### src/rtl/elevator_call_dispatcher.sv
// elevator_call_dispatcher
// Request-side companion to the elevator controller. Latches floor calls,
// tracks the car position by counting motor-active cycles, picks the next
// destination in SCAN order and drives the controller's button/door inputs.
module elevator_call_dispatcher #(
    parameter int FLOORS        = 8,
    parameter int FLOOR_W       = 3,
    parameter int TRAVEL_CYCLES = 16
) (
    input  logic               clk,
    input  logic               reset,
    input  logic [FLOORS-1:0]  call_req,
    input  logic               elevator_motor_up,
    input  logic               elevator_motor_down,
    input  logic               door_motor_open,
    input  logic               door_motor_close,
    output logic               button_up,
    output logic               button_down,
    output logic               door_open,
    output logic [FLOOR_W-1:0] current_floor,
    output logic [FLOOR_W-1:0] target_floor,
    output logic [FLOORS-1:0]  pending,
    output logic               busy,
    output logic               fault
);

    localparam int                 CNT_W     = $clog2(TRAVEL_CYCLES);
    localparam logic [CNT_W-1:0]   CNT_LAST  = CNT_W'(TRAVEL_CYCLES - 1);
    localparam logic [FLOOR_W-1:0] TOP_FLOOR = FLOOR_W'(FLOORS - 1);

    typedef enum logic [2:0] {
        D_IDLE   = 3'd0,
        D_REQ    = 3'd1,
        D_TRAVEL = 3'd2,
        D_ARRIVE = 3'd3,
        D_DOOR   = 3'd4
    } state_t;

    state_t             state;
    state_t             state_nxt;

    logic [CNT_W-1:0]   travel_cnt;
    logic [CNT_W-1:0]   travel_cnt_nxt;
    logic               dir_up;
    logic               dir_up_nxt;
    logic               button_up_nxt;
    logic               button_down_nxt;
    logic               door_open_nxt;
    logic               fault_nxt;
    logic [FLOOR_W-1:0] current_floor_nxt;
    logic [FLOOR_W-1:0] target_floor_nxt;
    logic [FLOORS-1:0]  clear_mask;

    logic               motors_quiet;
    logic               here_pending;
    logic               committed_motor;
    logic               wrong_dir;
    logic               dispatch;
    logic               step_due;
    logic [FLOOR_W-1:0] step_floor;
    logic               step_oob;

    logic               up_found;
    logic               dn_found;
    logic [FLOOR_W-1:0] up_floor;
    logic [FLOOR_W-1:0] dn_floor;
    logic               sel_up;
    logic [FLOOR_W-1:0] sel_floor;

    // One-hot mask selecting a single floor's pending bit
    function automatic logic [FLOORS-1:0] floor_bit(input logic [FLOOR_W-1:0] f);
        logic [FLOORS-1:0] m;
        m    = '0;
        m[f] = 1'b1;
        return m;
    endfunction

    // Controller activity decoded against the committed travel direction
    always_comb begin
        motors_quiet    = ~(elevator_motor_up | elevator_motor_down |
                            door_motor_open | door_motor_close);
        here_pending    = pending[current_floor];
        committed_motor = dir_up ? elevator_motor_up : elevator_motor_down;
        wrong_dir       = dir_up ? elevator_motor_down : elevator_motor_up;
        dispatch        = (state == D_IDLE) && motors_quiet && !here_pending &&
                          (pending != '0);
        step_due        = (state == D_TRAVEL) && committed_motor &&
                          (travel_cnt == CNT_LAST);
    end

    // SCAN search: nearest pending floor strictly above and strictly below the car
    always_comb begin
        up_found = 1'b0;
        up_floor = '0;
        dn_found = 1'b0;
        dn_floor = '0;
        // Descending walk: the last hit above the car is the closest one
        for (int f = FLOORS - 1; f >= 0; f--) begin
            if (pending[f] && (FLOOR_W'(f) > current_floor)) begin
                up_found = 1'b1;
                up_floor = FLOOR_W'(f);
            end
        end
        // Ascending walk: the last hit below the car is the closest one
        for (int f = 0; f < FLOORS; f++) begin
            if (pending[f] && (FLOOR_W'(f) < current_floor)) begin
                dn_found = 1'b1;
                dn_floor = FLOOR_W'(f);
            end
        end
        // Keep the current direction while it has work, otherwise reverse
        sel_up    = dir_up ? up_found : !dn_found;
        sel_floor = sel_up ? up_floor : dn_floor;
    end

    // Next floor for a completed travel interval, saturating at the shaft ends
    always_comb begin
        step_oob   = 1'b0;
        step_floor = current_floor;
        if (dir_up) begin
            if (current_floor >= TOP_FLOOR) begin
                step_oob = 1'b1;
            end else begin
                step_floor = current_floor + FLOOR_W'(1);
            end
        end else begin
            if (current_floor == '0) begin
                step_oob = 1'b1;
            end else begin
                step_floor = current_floor - FLOOR_W'(1);
            end
        end
    end

    // State register
    always_ff @(posedge clk or negedge reset) begin
        if (!reset) begin
            state <= D_IDLE;
        end else begin
            state <= state_nxt;
        end
    end

    // Next-state logic
    always_comb begin
        state_nxt = state;
        case (state)
            D_IDLE:   if (dispatch) state_nxt = D_REQ;
            D_REQ:    if (committed_motor) state_nxt = D_TRAVEL;
            D_TRAVEL: if (step_due && (step_floor == target_floor)) state_nxt = D_ARRIVE;
            D_ARRIVE: if (door_motor_open) state_nxt = D_DOOR;
            D_DOOR:   if (door_motor_close) state_nxt = D_IDLE;
            default:  state_nxt = D_IDLE;
        endcase
    end

    // Output and datapath next values per state
    always_comb begin
        button_up_nxt     = button_up;
        button_down_nxt   = button_down;
        door_open_nxt     = door_open;
        current_floor_nxt = current_floor;
        target_floor_nxt  = target_floor;
        travel_cnt_nxt    = travel_cnt;
        dir_up_nxt        = dir_up;
        fault_nxt         = fault;
        clear_mask        = '0;
        case (state)
            D_IDLE: begin
                if (motors_quiet && here_pending) begin
                    // Call at the floor we are already on: serve it without moving
                    clear_mask = floor_bit(current_floor);
                end else if (dispatch) begin
                    target_floor_nxt = sel_floor;
                    dir_up_nxt       = sel_up;
                    button_up_nxt    = sel_up;
                    button_down_nxt  = !sel_up;
                end
            end
            D_REQ: begin
                if (wrong_dir) begin
                    fault_nxt = 1'b1;
                end
                if (committed_motor) begin
                    button_up_nxt   = 1'b0;
                    button_down_nxt = 1'b0;
                    travel_cnt_nxt  = '0;
                end
            end
            D_TRAVEL: begin
                if (wrong_dir) begin
                    fault_nxt = 1'b1;
                end
                if (committed_motor) begin
                    if (travel_cnt == CNT_LAST) begin
                        current_floor_nxt = step_floor;
                        travel_cnt_nxt    = '0;
                        if (step_oob) begin
                            fault_nxt = 1'b1;
                        end
                        // Stop request goes out on the same edge as the last step
                        if (step_floor == target_floor) begin
                            door_open_nxt = 1'b1;
                        end
                    end else begin
                        travel_cnt_nxt = travel_cnt + CNT_W'(1);
                    end
                end
            end
            D_ARRIVE: begin
                if (door_motor_open) begin
                    door_open_nxt = 1'b0;
                end
            end
            D_DOOR: begin
                if (door_motor_close) begin
                    clear_mask = floor_bit(target_floor);
                end
            end
            default: begin
                clear_mask = '0;
            end
        endcase
    end

    // Registered outputs, position tracking and call latch; a new call wins over a clear
    always_ff @(posedge clk or negedge reset) begin
        if (!reset) begin
            button_up     <= 1'b0;
            button_down   <= 1'b0;
            door_open     <= 1'b0;
            current_floor <= '0;
            target_floor  <= '0;
            pending       <= '0;
            travel_cnt    <= '0;
            dir_up        <= 1'b1;
            fault         <= 1'b0;
        end else begin
            button_up     <= button_up_nxt;
            button_down   <= button_down_nxt;
            door_open     <= door_open_nxt;
            current_floor <= current_floor_nxt;
            target_floor  <= target_floor_nxt;
            pending       <= (pending & ~clear_mask) | call_req;
            travel_cnt    <= travel_cnt_nxt;
            dir_up        <= dir_up_nxt;
            fault         <= fault_nxt;
        end
    end

    assign busy = (state != D_IDLE);

endmodule
### config.mk
export PLATFORM = ihp-sg13g2
export DESIGN_NAME = elevator_call_dispatcher
export DESIGN_NICKNAME = d
export VERILOG_FILES = /design/src/rtl/elevator_call_dispatcher.sv
export SDC_FILE = /design/constraint.sdc
export NUM_CORES = 1
export LEC_CHECK = 0
export ABC_AREA = 1
export BUFFER_PORTS_ARGS = -buffer_cell sg13g2_buf_2
export CAP_MARGIN = 20
export CORE_MARGIN = 24
export CORE_UTILIZATION = 62
export DETAILED_ROUTE_END_ITERATION = 6
export PLACE_DENSITY_LB_ADDON = 0.12
export SYNTH_ARGS = -nofsm -noshare
export SYNTH_HDL_FRONTEND = slang
export SYNTH_SLANG_ARGS = --single-unit
### constraint.sdc
create_clock -name clk -period 2.2 [get_ports clk]
set_input_delay 0.22 -clock clk [delete_from_list [all_inputs] [get_ports clk]]
set_output_delay 0.22 -clock clk [all_outputs]
set_load 0.1 [all_outputs]
==> results of run 1 <==
## power groups by stage
stage | Combinational, W | Sequential (W) | Clock (W)
final | 0.000373 | 0.000746 | 0.000191
after global routing | 0.000412 | 0.000753 | 0.000210
after CTS | 0.000373 | 0.000747 | 0.000197
after detailed placement | 0.000369 | 0.000755 | 0
after global placement | 0.000362 | 0.000752 | 0
after floorplan | 0.000262 | 0.000778 | 0
## worst min path at each step
stage | start | endpoint | slack (ns)
5_1_grt | call_req[6] | pending[6]$_DFF_PN0_ | 0.16
3_5_place_dp | fault$_DFFE_PN0P_ | fault$_DFFE_PN0P_ | 0.28
4_1_cts | call_req[3] | pending[3]$_DFF_PN0_ | 0.17
6_report | call_req[2] | pending[2]$_DFF_PN0_ | 0.18
2_1_floorplan | travel_cnt[3]$_DFFE_PN0P_ | travel_cnt[3]$_DFFE_PN0P_ | 0.27
3_3_place_gp | fault$_DFFE_PN0P_ | fault$_DFFE_PN0P_ | 0.28
## routing by layer
metal	up-vias	global-route usage [%]
Metal5	-	0
Metal4	2	0
Metal3	71	10.38
Metal2	800	16.81
Metal1	968	-
## logic make-up (layout without fill, tap and decap cells)
group	after synthesis	after routing
and+or+nand+nor	155	155
DFF	26	26
AOI/OAI and AO/OA	47	47
buffers and inverters	43	86
xor gates and xnor gates	2	2
## area by class of cell
class,count,area (um^2),area share (%)
multi-input cells,204,1773,47.85
clock buffers,5,72.58,1.959
flip-flops and latches,26,1274,34.38
inverters,38,219.5,5.926
repair buffers,41,355.6,9.598
clock inverters,2,10.89,0.2938
## state kept, by name (all words and copies together) (netlist names)
register / cells
door_open: 1
state: 3
fault: 1
target_floor: 3
current_floor: 3
button_down: 1
button_up: 1
dir_up: 1
travel_cnt: 4
pending: 8
## critical path, delay by kind of cell (launching register included)
kind,cells,cell delay (ns)
compound gates,1,0.14
buf+inv,3,0.46
flops,1,0.26
simple gates,7,0.58
## synthesized netlist by cell type, drive strengths merged
cell type,count
nand2,73
buf,5
nor2,37
a22oi,3
a21oi,20
and2,1
nand3b,1
nor3,9
nor2b,8
o21ai,20
dfrbpq,26
nand3,15
xnor2,2
inv,38
nand2b,11
a21o,4
## stage by stage
step	total power [W]	instances	util [%]
finish	0.001310	316	73.67
global route	0.001376	316	73.67
CTS	0.001316	316	73.67
detailed placement	0.001125	309	72.01
global placement	0.001115	309	72.01
floorplan	0.001040	273	-
==> results, run 1 <==
- The run finished with clean final reports.
- Synthesis produced a netlist with a net count of 287.
- The count of final setup violators is 0.
- The initial DRC count is 144.
- The number of different library cells used by synthesis comes to 24.
- The synthesized netlist cell count is 273.
- The cell area that synthesis handed to floorplanning was 0.003397 mm^2.
- The pin count of the biggest net entering global routing is 9.
- Summed over all nets, the switching power comes to between 0.0004 and 0.0005 W.
- The top cell types in the final layout, fill and taps aside, are 62 x sg13g2_nand2_1, 35 x sg13g2_inv_1, 32 x sg13g2_nor2_1, 32 x sg13g2_buf_2, 26 x sg13g2_dfrbpq_1.
- The clock network accounts for 14.5% of the total power.
- For this run, the number of Yosys warnings is 1.
- The number of hold-slack violations in the final timing report is 0.
- Setup total negative slack on the finished layout was measured at 0 ns.
- The routability congestion estimate from global placement is 0.5025.
- The minimum clock period after layout is 1.560 ns.
- The final count of pins violating max slew was 0.
- TritonCTS built the clock tree.
- The startpoint identified for the worst register-to-register timing path is current_floor[0]$_DFFE_PN0P_.
- In this run the static leakage power is 99.32 nW.
- The detail route stage leaves a number of antenna-violating nets equal to 0.
- After the last flow step, the layout net total stands at 330.
- After layout, the worst setup slack is 0.6398 ns.
- The peak supply drop is between 3000 and 4000 uV.
- Once layout is done, the placed cells without fillers occupy 0.003705 mm^2.
- For this design the ratio of total power to cell area is 353.6 mW/mm^2.
- The capture point of the worst path is target_floor[2]$_DFFE_PN0P_.
- Cell internal power was estimated by the tool at between 0.0009 and 0.001 W.
- The effective utilization at floorplan is 67.53%.
- The part of the Yosys area used for sequential elements is a little under two fifths.
- The number of clock sinks seen by CTS is 26.
- The H-tree depth is 2.
- The most critical setup path has its startpoint at current_floor[0]$_DFFE_PN0P_.
- The synthesized design contains 26 register bits.
- The critical path is of the register to register type.
- Setup repair after global routing left no endpoint under its margin.
- The placed standard-cell area is 0.003622 mm^2.
- In this run, post-CTS hold repair placed 0 buffers.
- For this design the top-level I/O count stands at 33.
- The slew at the pin closest to its max-slew limit is around 0.41 ns.
- The core region is 0.005030 mm^2.
- Among the stages of the critical path, the cell type that occurs most often is sg13g2_nand2_1.
- The tightest hold path in the finished design has a slack of 0.1787 ns.
- The number of tap instances is 0.
- The first global-routing pass estimated between 10000 and 15000 um of wire.
- The final wirelength is 6869 um.
- The detailed-route wire length per cell is around 22 um.
- The worst setup path is launched from a register.
- The number of buffers inserted by post-CTS setup repair is 0.
- The number of antenna cells inserted is 0.
- The endpoint of the most critical register-to-register path is target_floor[2]$_DFFE_PN0P_.
- The floorplan step set the die width to approximately 120 um.
- The most common cell after layout, fill and taps aside is sg13g2_nand2_1.
- The clock insertion delay at the later pin of the skew report is 0.19 ns.
- Post-CTS repair changed the size of 0 cells.
- Summing the areas of all xor and xnor instances in the mapped netlist gives less than 1% of the synthesized area.
- The worst register-to-register path has a depth of 11.
- The number of global-route vias before repair was 1813.
- Of the total power, the share spent switching nets is ~31%.
- Combinational cells account for 28.5% of the total power.
- Summed over all nets, wire length on Metal3 after detailed routing comes to 3061 um.
- The fraction of layout instances using a drive strength above 1 is 19.94%.
- The critical path goes through buf_1 -> inv_1 -> nand2_1 -> nand2_1 -> nand2_1 -> nor2b_1 -> nand3_1 -> buf_1 -> a21oi_1 -> nand3b_1 -> nand2_1.
- In the post-synthesis netlist, the biggest area contributors are sg13g2_dfrbpq_1 38%, sg13g2_nand2_1 13%, sg13g2_nor2_1 6.8%.
- The top cell type by area accounts for 37.50% of the synthesized area.
- Headroom to the max-slew limit came out at a little over four fifths.
- A synthesized cell averages 12.44 um^2.
- The DRC violation count after routing is 0.
- Compared with the post-synthesis result, the final layout area differs by 9.081%.
- The wire length on Metal2 is 3475 um.
- The die boundary height is roughly 120 um.
- The root buffer cell chosen for the clock tree is sg13g2_buf_4.
- The biggest area contributor in the post-synthesis netlist is sg13g2_dfrbpq_1.
- Summing the areas of all and, or, nand and nor instances in the mapped netlist gives 38.20% of the synthesized area.
- The pre-antenna-repair detailed-routing pass consisted of 4 iterations.
- Among all stages on the critical path, the largest delay is contributed by sg13g2_dfrbpq_1.
- The half-perimeter wire length of the detailed placement result is 5612 um.
- Based on the critical path, the design can be clocked at up to 640.9 MHz.
- The multiplexer share of the synthesized area is 0%.
- The worst clock skew on the final layout is 0.003590 ns.
- The via density per instance is 5.826.
- The delay contributed by the slowest stage of the critical path is 0.26 ns.
- Along the worst path, the maximum fanout reaches 8.
- The number of max-fanout violations in the final report is 0.
- The die footprint is 0.01489 mm^2.
- The worst setup path is captured at a register.
- The minimum setup slack among reg-to-reg paths is 0.64 ns.
- Summed over all layers, the global routing overflow is 0.
- The final worst-path cycle share is 70.92%.
- The main combinational cell family by area after synthesis is simple AND/OR/NAND/NOR gates.
- For the worst setup path, the data arrival time is roughly 1.6 ns.
- The total Metal4 wirelength after detailed routing is 312 um.
- The worst hold path belongs to the class input pin to register.
- The share of the synthesized area in compound gates (AO/OA/AOI/OAI) is 13.14%.
- Clock-pin slew was measured on the worst setup and hold paths at 0.05 ns.
- Detailed routing inserted a total of roughly 1800 vias.
- The number of input and output port buffers inserted is 32.
- Counting the fill cells in the layout gives approximately 260.
- The initial antenna violation count is 0.
- STA puts the critical path data required time at between 2 and 2.5 ns.
- Timing analysis after detailed placement gives a worst setup slack of ~0.7 ns.
- Row generation in the floorplan step produced 18 rows.
- The number of max-capacitance violations reported is 0.
- Per report_power, the sequential group accounts for 57.0% of the total.
- The highest layer touched by signal routing is Metal5.
- The total track usage is 6.606%.
- In this run, CTS created clock tree buffers numbering 5.
- The maximum buffer depth of the clock tree is 2.
- Along the worst hold path, the cell count comes to 2.
Note: power is estimated with default switching activity, not from simulation.
==> inputs of run 2 (changes only) <==
--- a/config.mk
+++ b/config.mk
@@ -5,11 +5,11 @@
 export SDC_FILE = /design/constraint.sdc
 export NUM_CORES = 1
 export LEC_CHECK = 0
-export ABC_AREA = 1
+export ABC_AREA = 0
 export BUFFER_PORTS_ARGS = -buffer_cell sg13g2_buf_2
 export CAP_MARGIN = 20
 export CORE_MARGIN = 24
-export CORE_UTILIZATION = 62
+export CORE_UTILIZATION = 52
 export DETAILED_ROUTE_END_ITERATION = 6
 export PLACE_DENSITY_LB_ADDON = 0.12
 export SYNTH_ARGS = -nofsm -noshare
==> constraint.sdc (replaced) <==
create_clock -name clk -period 1.27 [get_ports clk]
set_input_delay 0.127 -clock clk [delete_from_list [all_inputs] [get_ports clk]]
set_output_delay 0.127 -clock clk [all_outputs]
set_load 0.1 [all_outputs]
==> run 2 against run 1 <==
Compared with the run above: the run now ends with negative setup slack unresolved; sequential share of layout area is 4.3 points lower; clock-buffer cell count increased by 1; cell count rose by 9.5%; combinational power is 94% higher; wire length increased by 22%; synthesized area is 5.0% higher; clock power is 85% higher; clock skew rose by 0.0037 ns; die area is 15% higher; hold slack worse by 0.082 ns.
==> results, run 2 <==
- The clock network power share is 15.2% (+0.7 points).
- The signal on the critical path passes through buf_8 -> inv_2 -> a22oi_1 -> nand4_1 -> a22oi_1 -> buf_1 -> nor2b_2 -> a21o_1.
- The DRC violation count after routing was 0 (unchanged).
- The die boundary height is 130.8 um (+7.2%).
- The die footprint is 0.01711 mm^2 (+15%).
- The post-CTS clock slew at the launch and capture registers of the worst setup and hold paths came to 0.05 ns (about the same).
- The number of max-fanout violations in the final report came to 0 (unchanged).
- The internal power of the cells is 0.001616 W (+78%).
- The overall via count from detail_route is 2128 (+16%).
- By startpoint and endpoint, the worst setup path is classified as register to register.
- The part of the Yosys area used for sequential elements is 35.73% (-1.8 points).
- The worst path arrival time came to 1.44 ns (-0.20 ns).
- The root buffer cell chosen for the clock tree is sg13g2_buf_4.
- TritonCTS built the clock tree.
- The pin count of the biggest net entering global routing is 9 (unchanged).
- The number of library cell types mapped by synthesis is 30 (+25%).
- The number of tap instances is 0 (unchanged).
- More flip-flops sit in one register than any other, and that register is pending.
- The initial DRC count is 180 (+25%).
- The signed area change from the synthesized netlist to the final layout is 20.97%.
- The flow ran to the end, but the final reports show violations.
- The area inside the core boundary is 0.006554 mm^2 (+30%).
- The cell area after synthesis was 0.003565 mm^2 (+5.0%).
- The critical path endpoint category is a register.
- The largest fanout of any net on the critical path is 7 (-1).
- The detailed-route wire length per cell came to 24.13 um (+11%).
- The number of antenna cells inserted was 0 (unchanged).
- The number of input and output port buffers inserted is 32 (unchanged).
- The most common cell after layout, fill and taps aside is sg13g2_buf_1.
- The final worst-path cycle share came to 107.0% (+36 points).
- The amount of wire on Metal3 after detailed routing is 3844 um (+26%).
- The number of hold-slack violations in the final timing report is 0 (unchanged).
- The number of storage elements in the synthesis netlist is 26 (unchanged).
- The number of warnings issued by yosys is 1 (unchanged).
- Ranked by total cell area, the synthesized netlist is headed by sg13g2_dfrbpq_1 36%, sg13g2_o21ai_1 8.9%, sg13g2_nand2_1 5.7%.
- The clock insertion delay at the later pin of the skew report came to 0.20 ns (about the same).
- The combinational share of power is 31.1% (+2.6 points).
- The power density over the cells is 539.8 mW/mm^2 (+53%).
- Leaving out fill and tap cells, the most frequent cells in the layout are 56 x sg13g2_buf_1, 38 x sg13g2_buf_2, 35 x sg13g2_o21ai_1, 28 x sg13g2_nand2_1, 18 x sg13g2_nor2_1.
- The cell type contributing the most total cell area after synthesis is sg13g2_dfrbpq_1.
- The half-perimeter wire length of the detailed placement result came to 6413 um (+14%).
- The top cell type's share of synthesized area is 35.73% (-1.8 points).
- The via density per instance came to 6.150 (+5.6%).
- The net total in the final layout is 359 (+8.8%).
- The timing-limited maximum frequency was 736.0 MHz (+15%).
- The peak supply drop came to 6183 uV (+78%).
- The total track usage was 6.492% (-0.11 points).
- The synthesized netlist cell count is 260 (-4.8%).
- The H-tree depth came to 2 (unchanged).
- The post-synthesis net count is 274 (-4.5%).
- The routability congestion estimate from global placement was 0.4816 (-4.2%).
- The flip-flop count of the largest register, all copies and words added is 8 (unchanged).
- The effective utilization at floorplan is 54.40% (-13 points).
- The final worst slack came to -0.08862 ns (-0.7284 ns).
- The switching power summed over all nets came to 0.0007119 W (+78%).
- The main flop type after synthesis is sg13g2_dfrbpq_1.
- On the critical path the largest part of the delay comes from compound AO/OA/AOI/OAI gates.
- The fraction of layout instances using a drive strength above 1 is 19.36% (-0.57 points).
- The I/O pin count is 33 (unchanged).
- The wire length on Metal2 is 4103 um (+18%).
- The startpoint kind of the worst setup timing path is a register.
- The per-instance average area after synthesis is 13.71 um^2 (+10%).
- The antenna violation net count after detailed routing is 0 (unchanged).
- The worst min-delay path category is input pin to register.
- The remaining max-slew budget at the tightest pin came to 90.61% (+7.1 points).
- The worst clock skew on the final layout is 0.007274 ns (+0.003683 ns).
- The data required time of the worst path is 1.35 ns (-0.93 ns).
- The final wirelength came to 8349 um (+22%).
- The setup TNS is -0.3337 ns (-0.3337 ns).
- The total Metal4 wirelength after detailed routing was 376 um (+21%).
- The number of global-route vias before repair was 2182 (+20%).
- The final count of pins violating max slew came to 0 (unchanged).
- The initial antenna violation count came to 0 (unchanged).
- The maximum buffer depth of the clock tree is 2 (unchanged).
- The critical path's slowest cell is sg13g2_dfrbpq_2.
- Setup repair after global routing could not meet its margin everywhere.
- The die width is 130.8 um (+7.2%).
- The most used cell along the critical path is sg13g2_a22oi_1.
- The number of detailed-routing iterations run before antenna repair is 4 (unchanged).
- The number of rows created at floorplan was 21 (+3).
- The minimum clock period after layout was 1.359 ns (-0.2016 ns).
- The proportion of power drawn by flip-flops and latches is 53.7% (-3.3 points).
- The switching share of power is 30.58% (about the same).
- The number of max-capacitance violations reported came to 0 (unchanged).
- The clock buffer count from CTS was 5 (unchanged).
- The leakage power total is 162.7 nW (+64%).
- The slew at the pin closest to its max-slew limit was 0.2356 ns (-0.1778 ns).
- The delay contributed by the slowest stage of the critical path was 0.26 ns (about the same).
- The first-pass GRT wire length is 12990 um (+20%).
- The final reports fail on negative setup slack.
- The remaining global-route overflow was 0 (unchanged).
- The number of buffer and inverter stages on the critical path is 3 (unchanged).
- The total power is 0.002328 W (+78%).
- The post-route worst hold slack is 0.09628 ns (-0.08239 ns).
- By count the netlist is led by 35 x sg13g2_o21ai_1, 28 x sg13g2_nand2_1, 26 x sg13g2_dfrbpq_1, 18 x sg13g2_a21oi_1, 18 x sg13g2_nor2_1.
- In the final layout, the registers with the most flip-flops are pending x8, travel_cnt x4.
- The count of final setup violators came to 6 (+6).
- The number of clock sinks seen by CTS is 26 (unchanged).
- By instance count, the leading cell after synthesis is sg13g2_o21ai_1.
==> run 2: cell types whose count changed in the layout (fill, tap and decap cells not counted), sizes merged, moves of 4 or more <==
cell	previous run	this run
buf	46	102
nand2	73	29
inv	40	17
nor2	37	18
or2	0	16
o21ai	20	35
a22oi	3	13
nand3	15	5
a21o	4	11
mux2	0	7
a221oi	0	6
nand4	0	6
nor3	9	4
nand2b	11	7
==> run 2: worst register-to-register path, stage delays in order (launching register included) <==
cell and delay, ns:
sg13g2_dfrbpq_2 0.26, sg13g2_buf_8 0.10, sg13g2_inv_2 0.04, sg13g2_a22oi_1 0.14, sg13g2_nand4_1 0.21, sg13g2_a22oi_1 0.21
sg13g2_buf_1 0.12, sg13g2_nor2b_2 0.10, sg13g2_a21o_1 0.07
==> run 2: path summary, 6_finish.rpt <==
path	slack (ns)	depth (start not counted)	startpoint	to
hold reg to reg	0.30	2	button_up$_DFFE_PN0P_	button_up$_DFFE_PN0P_
min in group asynchronous	0.16	1	reset	target_floor[0]$_DFFE_PN0P_
hold / removal	0.1	2	call_req[3]	pending[3]$_DFF_PN0_
max in group asynchronous	0.79	2	reset	travel_cnt[2]$_DFFE_PN0P_
setup reg to reg	-0.09	8	current_floor[2]$_DFFE_PN0P_	button_down$_DFFE_PN0P_
setup / recovery	-0.09	8	current_floor[2]$_DFFE_PN0P_	button_down$_DFFE_PN0P_
==> run 2: cell type report <==
class                      instances  area (um^2)
clock buffer                       6        79.83
fill                             352         2241
inverter                          15        83.46
clock inverter                     2        10.89
sequential                        26         1295
timing repair buffer              96        814.7
multi-input combinational        201         2029
==> run 2: per-layer routing <==
metal	track usage [%]	share of wire (%)	vias to the layer above
Metal2	15.05	49	945
Metal4	0.2919	4.5	2
Metal3	11.09	46	74
Metal5	0	0.30	-
Metal1	-	-	1107
==> run 2: logic make-up after synthesis <==
| group | Yosys count | synth area share [%] |
|---|---|---|
| AO/OA/AOI/OAI | 83 | 23.81 |
| multiplexers | 8 | 4.632 |
| flip-flops | 26 | 35.73 |
| XOR/XNOR | 3 | 1.222 |
| buffers and inverters | 33 | 8.449 |
| AND/OR/NAND/NOR | 107 | 26.16 |
==> run 2: what timing repair did <==
| item | in CTS | in global routing |
|---|---|---|
| pin swaps | 3 | 11 |
| resized for setup | 3 | 12 |
| setup buffers | 7 | 9 |
| hold buffers | 0 | 0 |
| endpoints found under the setup margin | 3 | 13 |
==> run 2: power groups by stage <==
stage / Sequential, W / Combinational [W] / Clock [W]
2_1_floorplan: 0.00132 / 0.000469 / 0
3_3_place_gp: 0.00127 / 0.000651 / 0
3_5_place_dp: 0.00127 / 0.000652 / 0
4_1_cts: 0.00125 / 0.000686 / 0.000359
5_1_grt: 0.00126 / 0.000795 / 0.000387
6_report: 0.00125 / 0.000724 / 0.000353
==> run 2: through the flow <==
step | cell area [um^2] | cells | utilization, % | setup WS (ns)
6_report | 4313 | 346 | 65.81 | -0.08862
5_1_grt | 4313 | 346 | 65.81 | -0.1079
4_1_cts | 4184 | 337 | 63.84 | -0.0003730
3_5_place_dp | 4030 | 322 | 61.49 | -0.01924
3_3_place_gp | 4030 | 322 | 61.49 | 0.01662
2_1_floorplan | 3614 | 260 | - | -0.1380
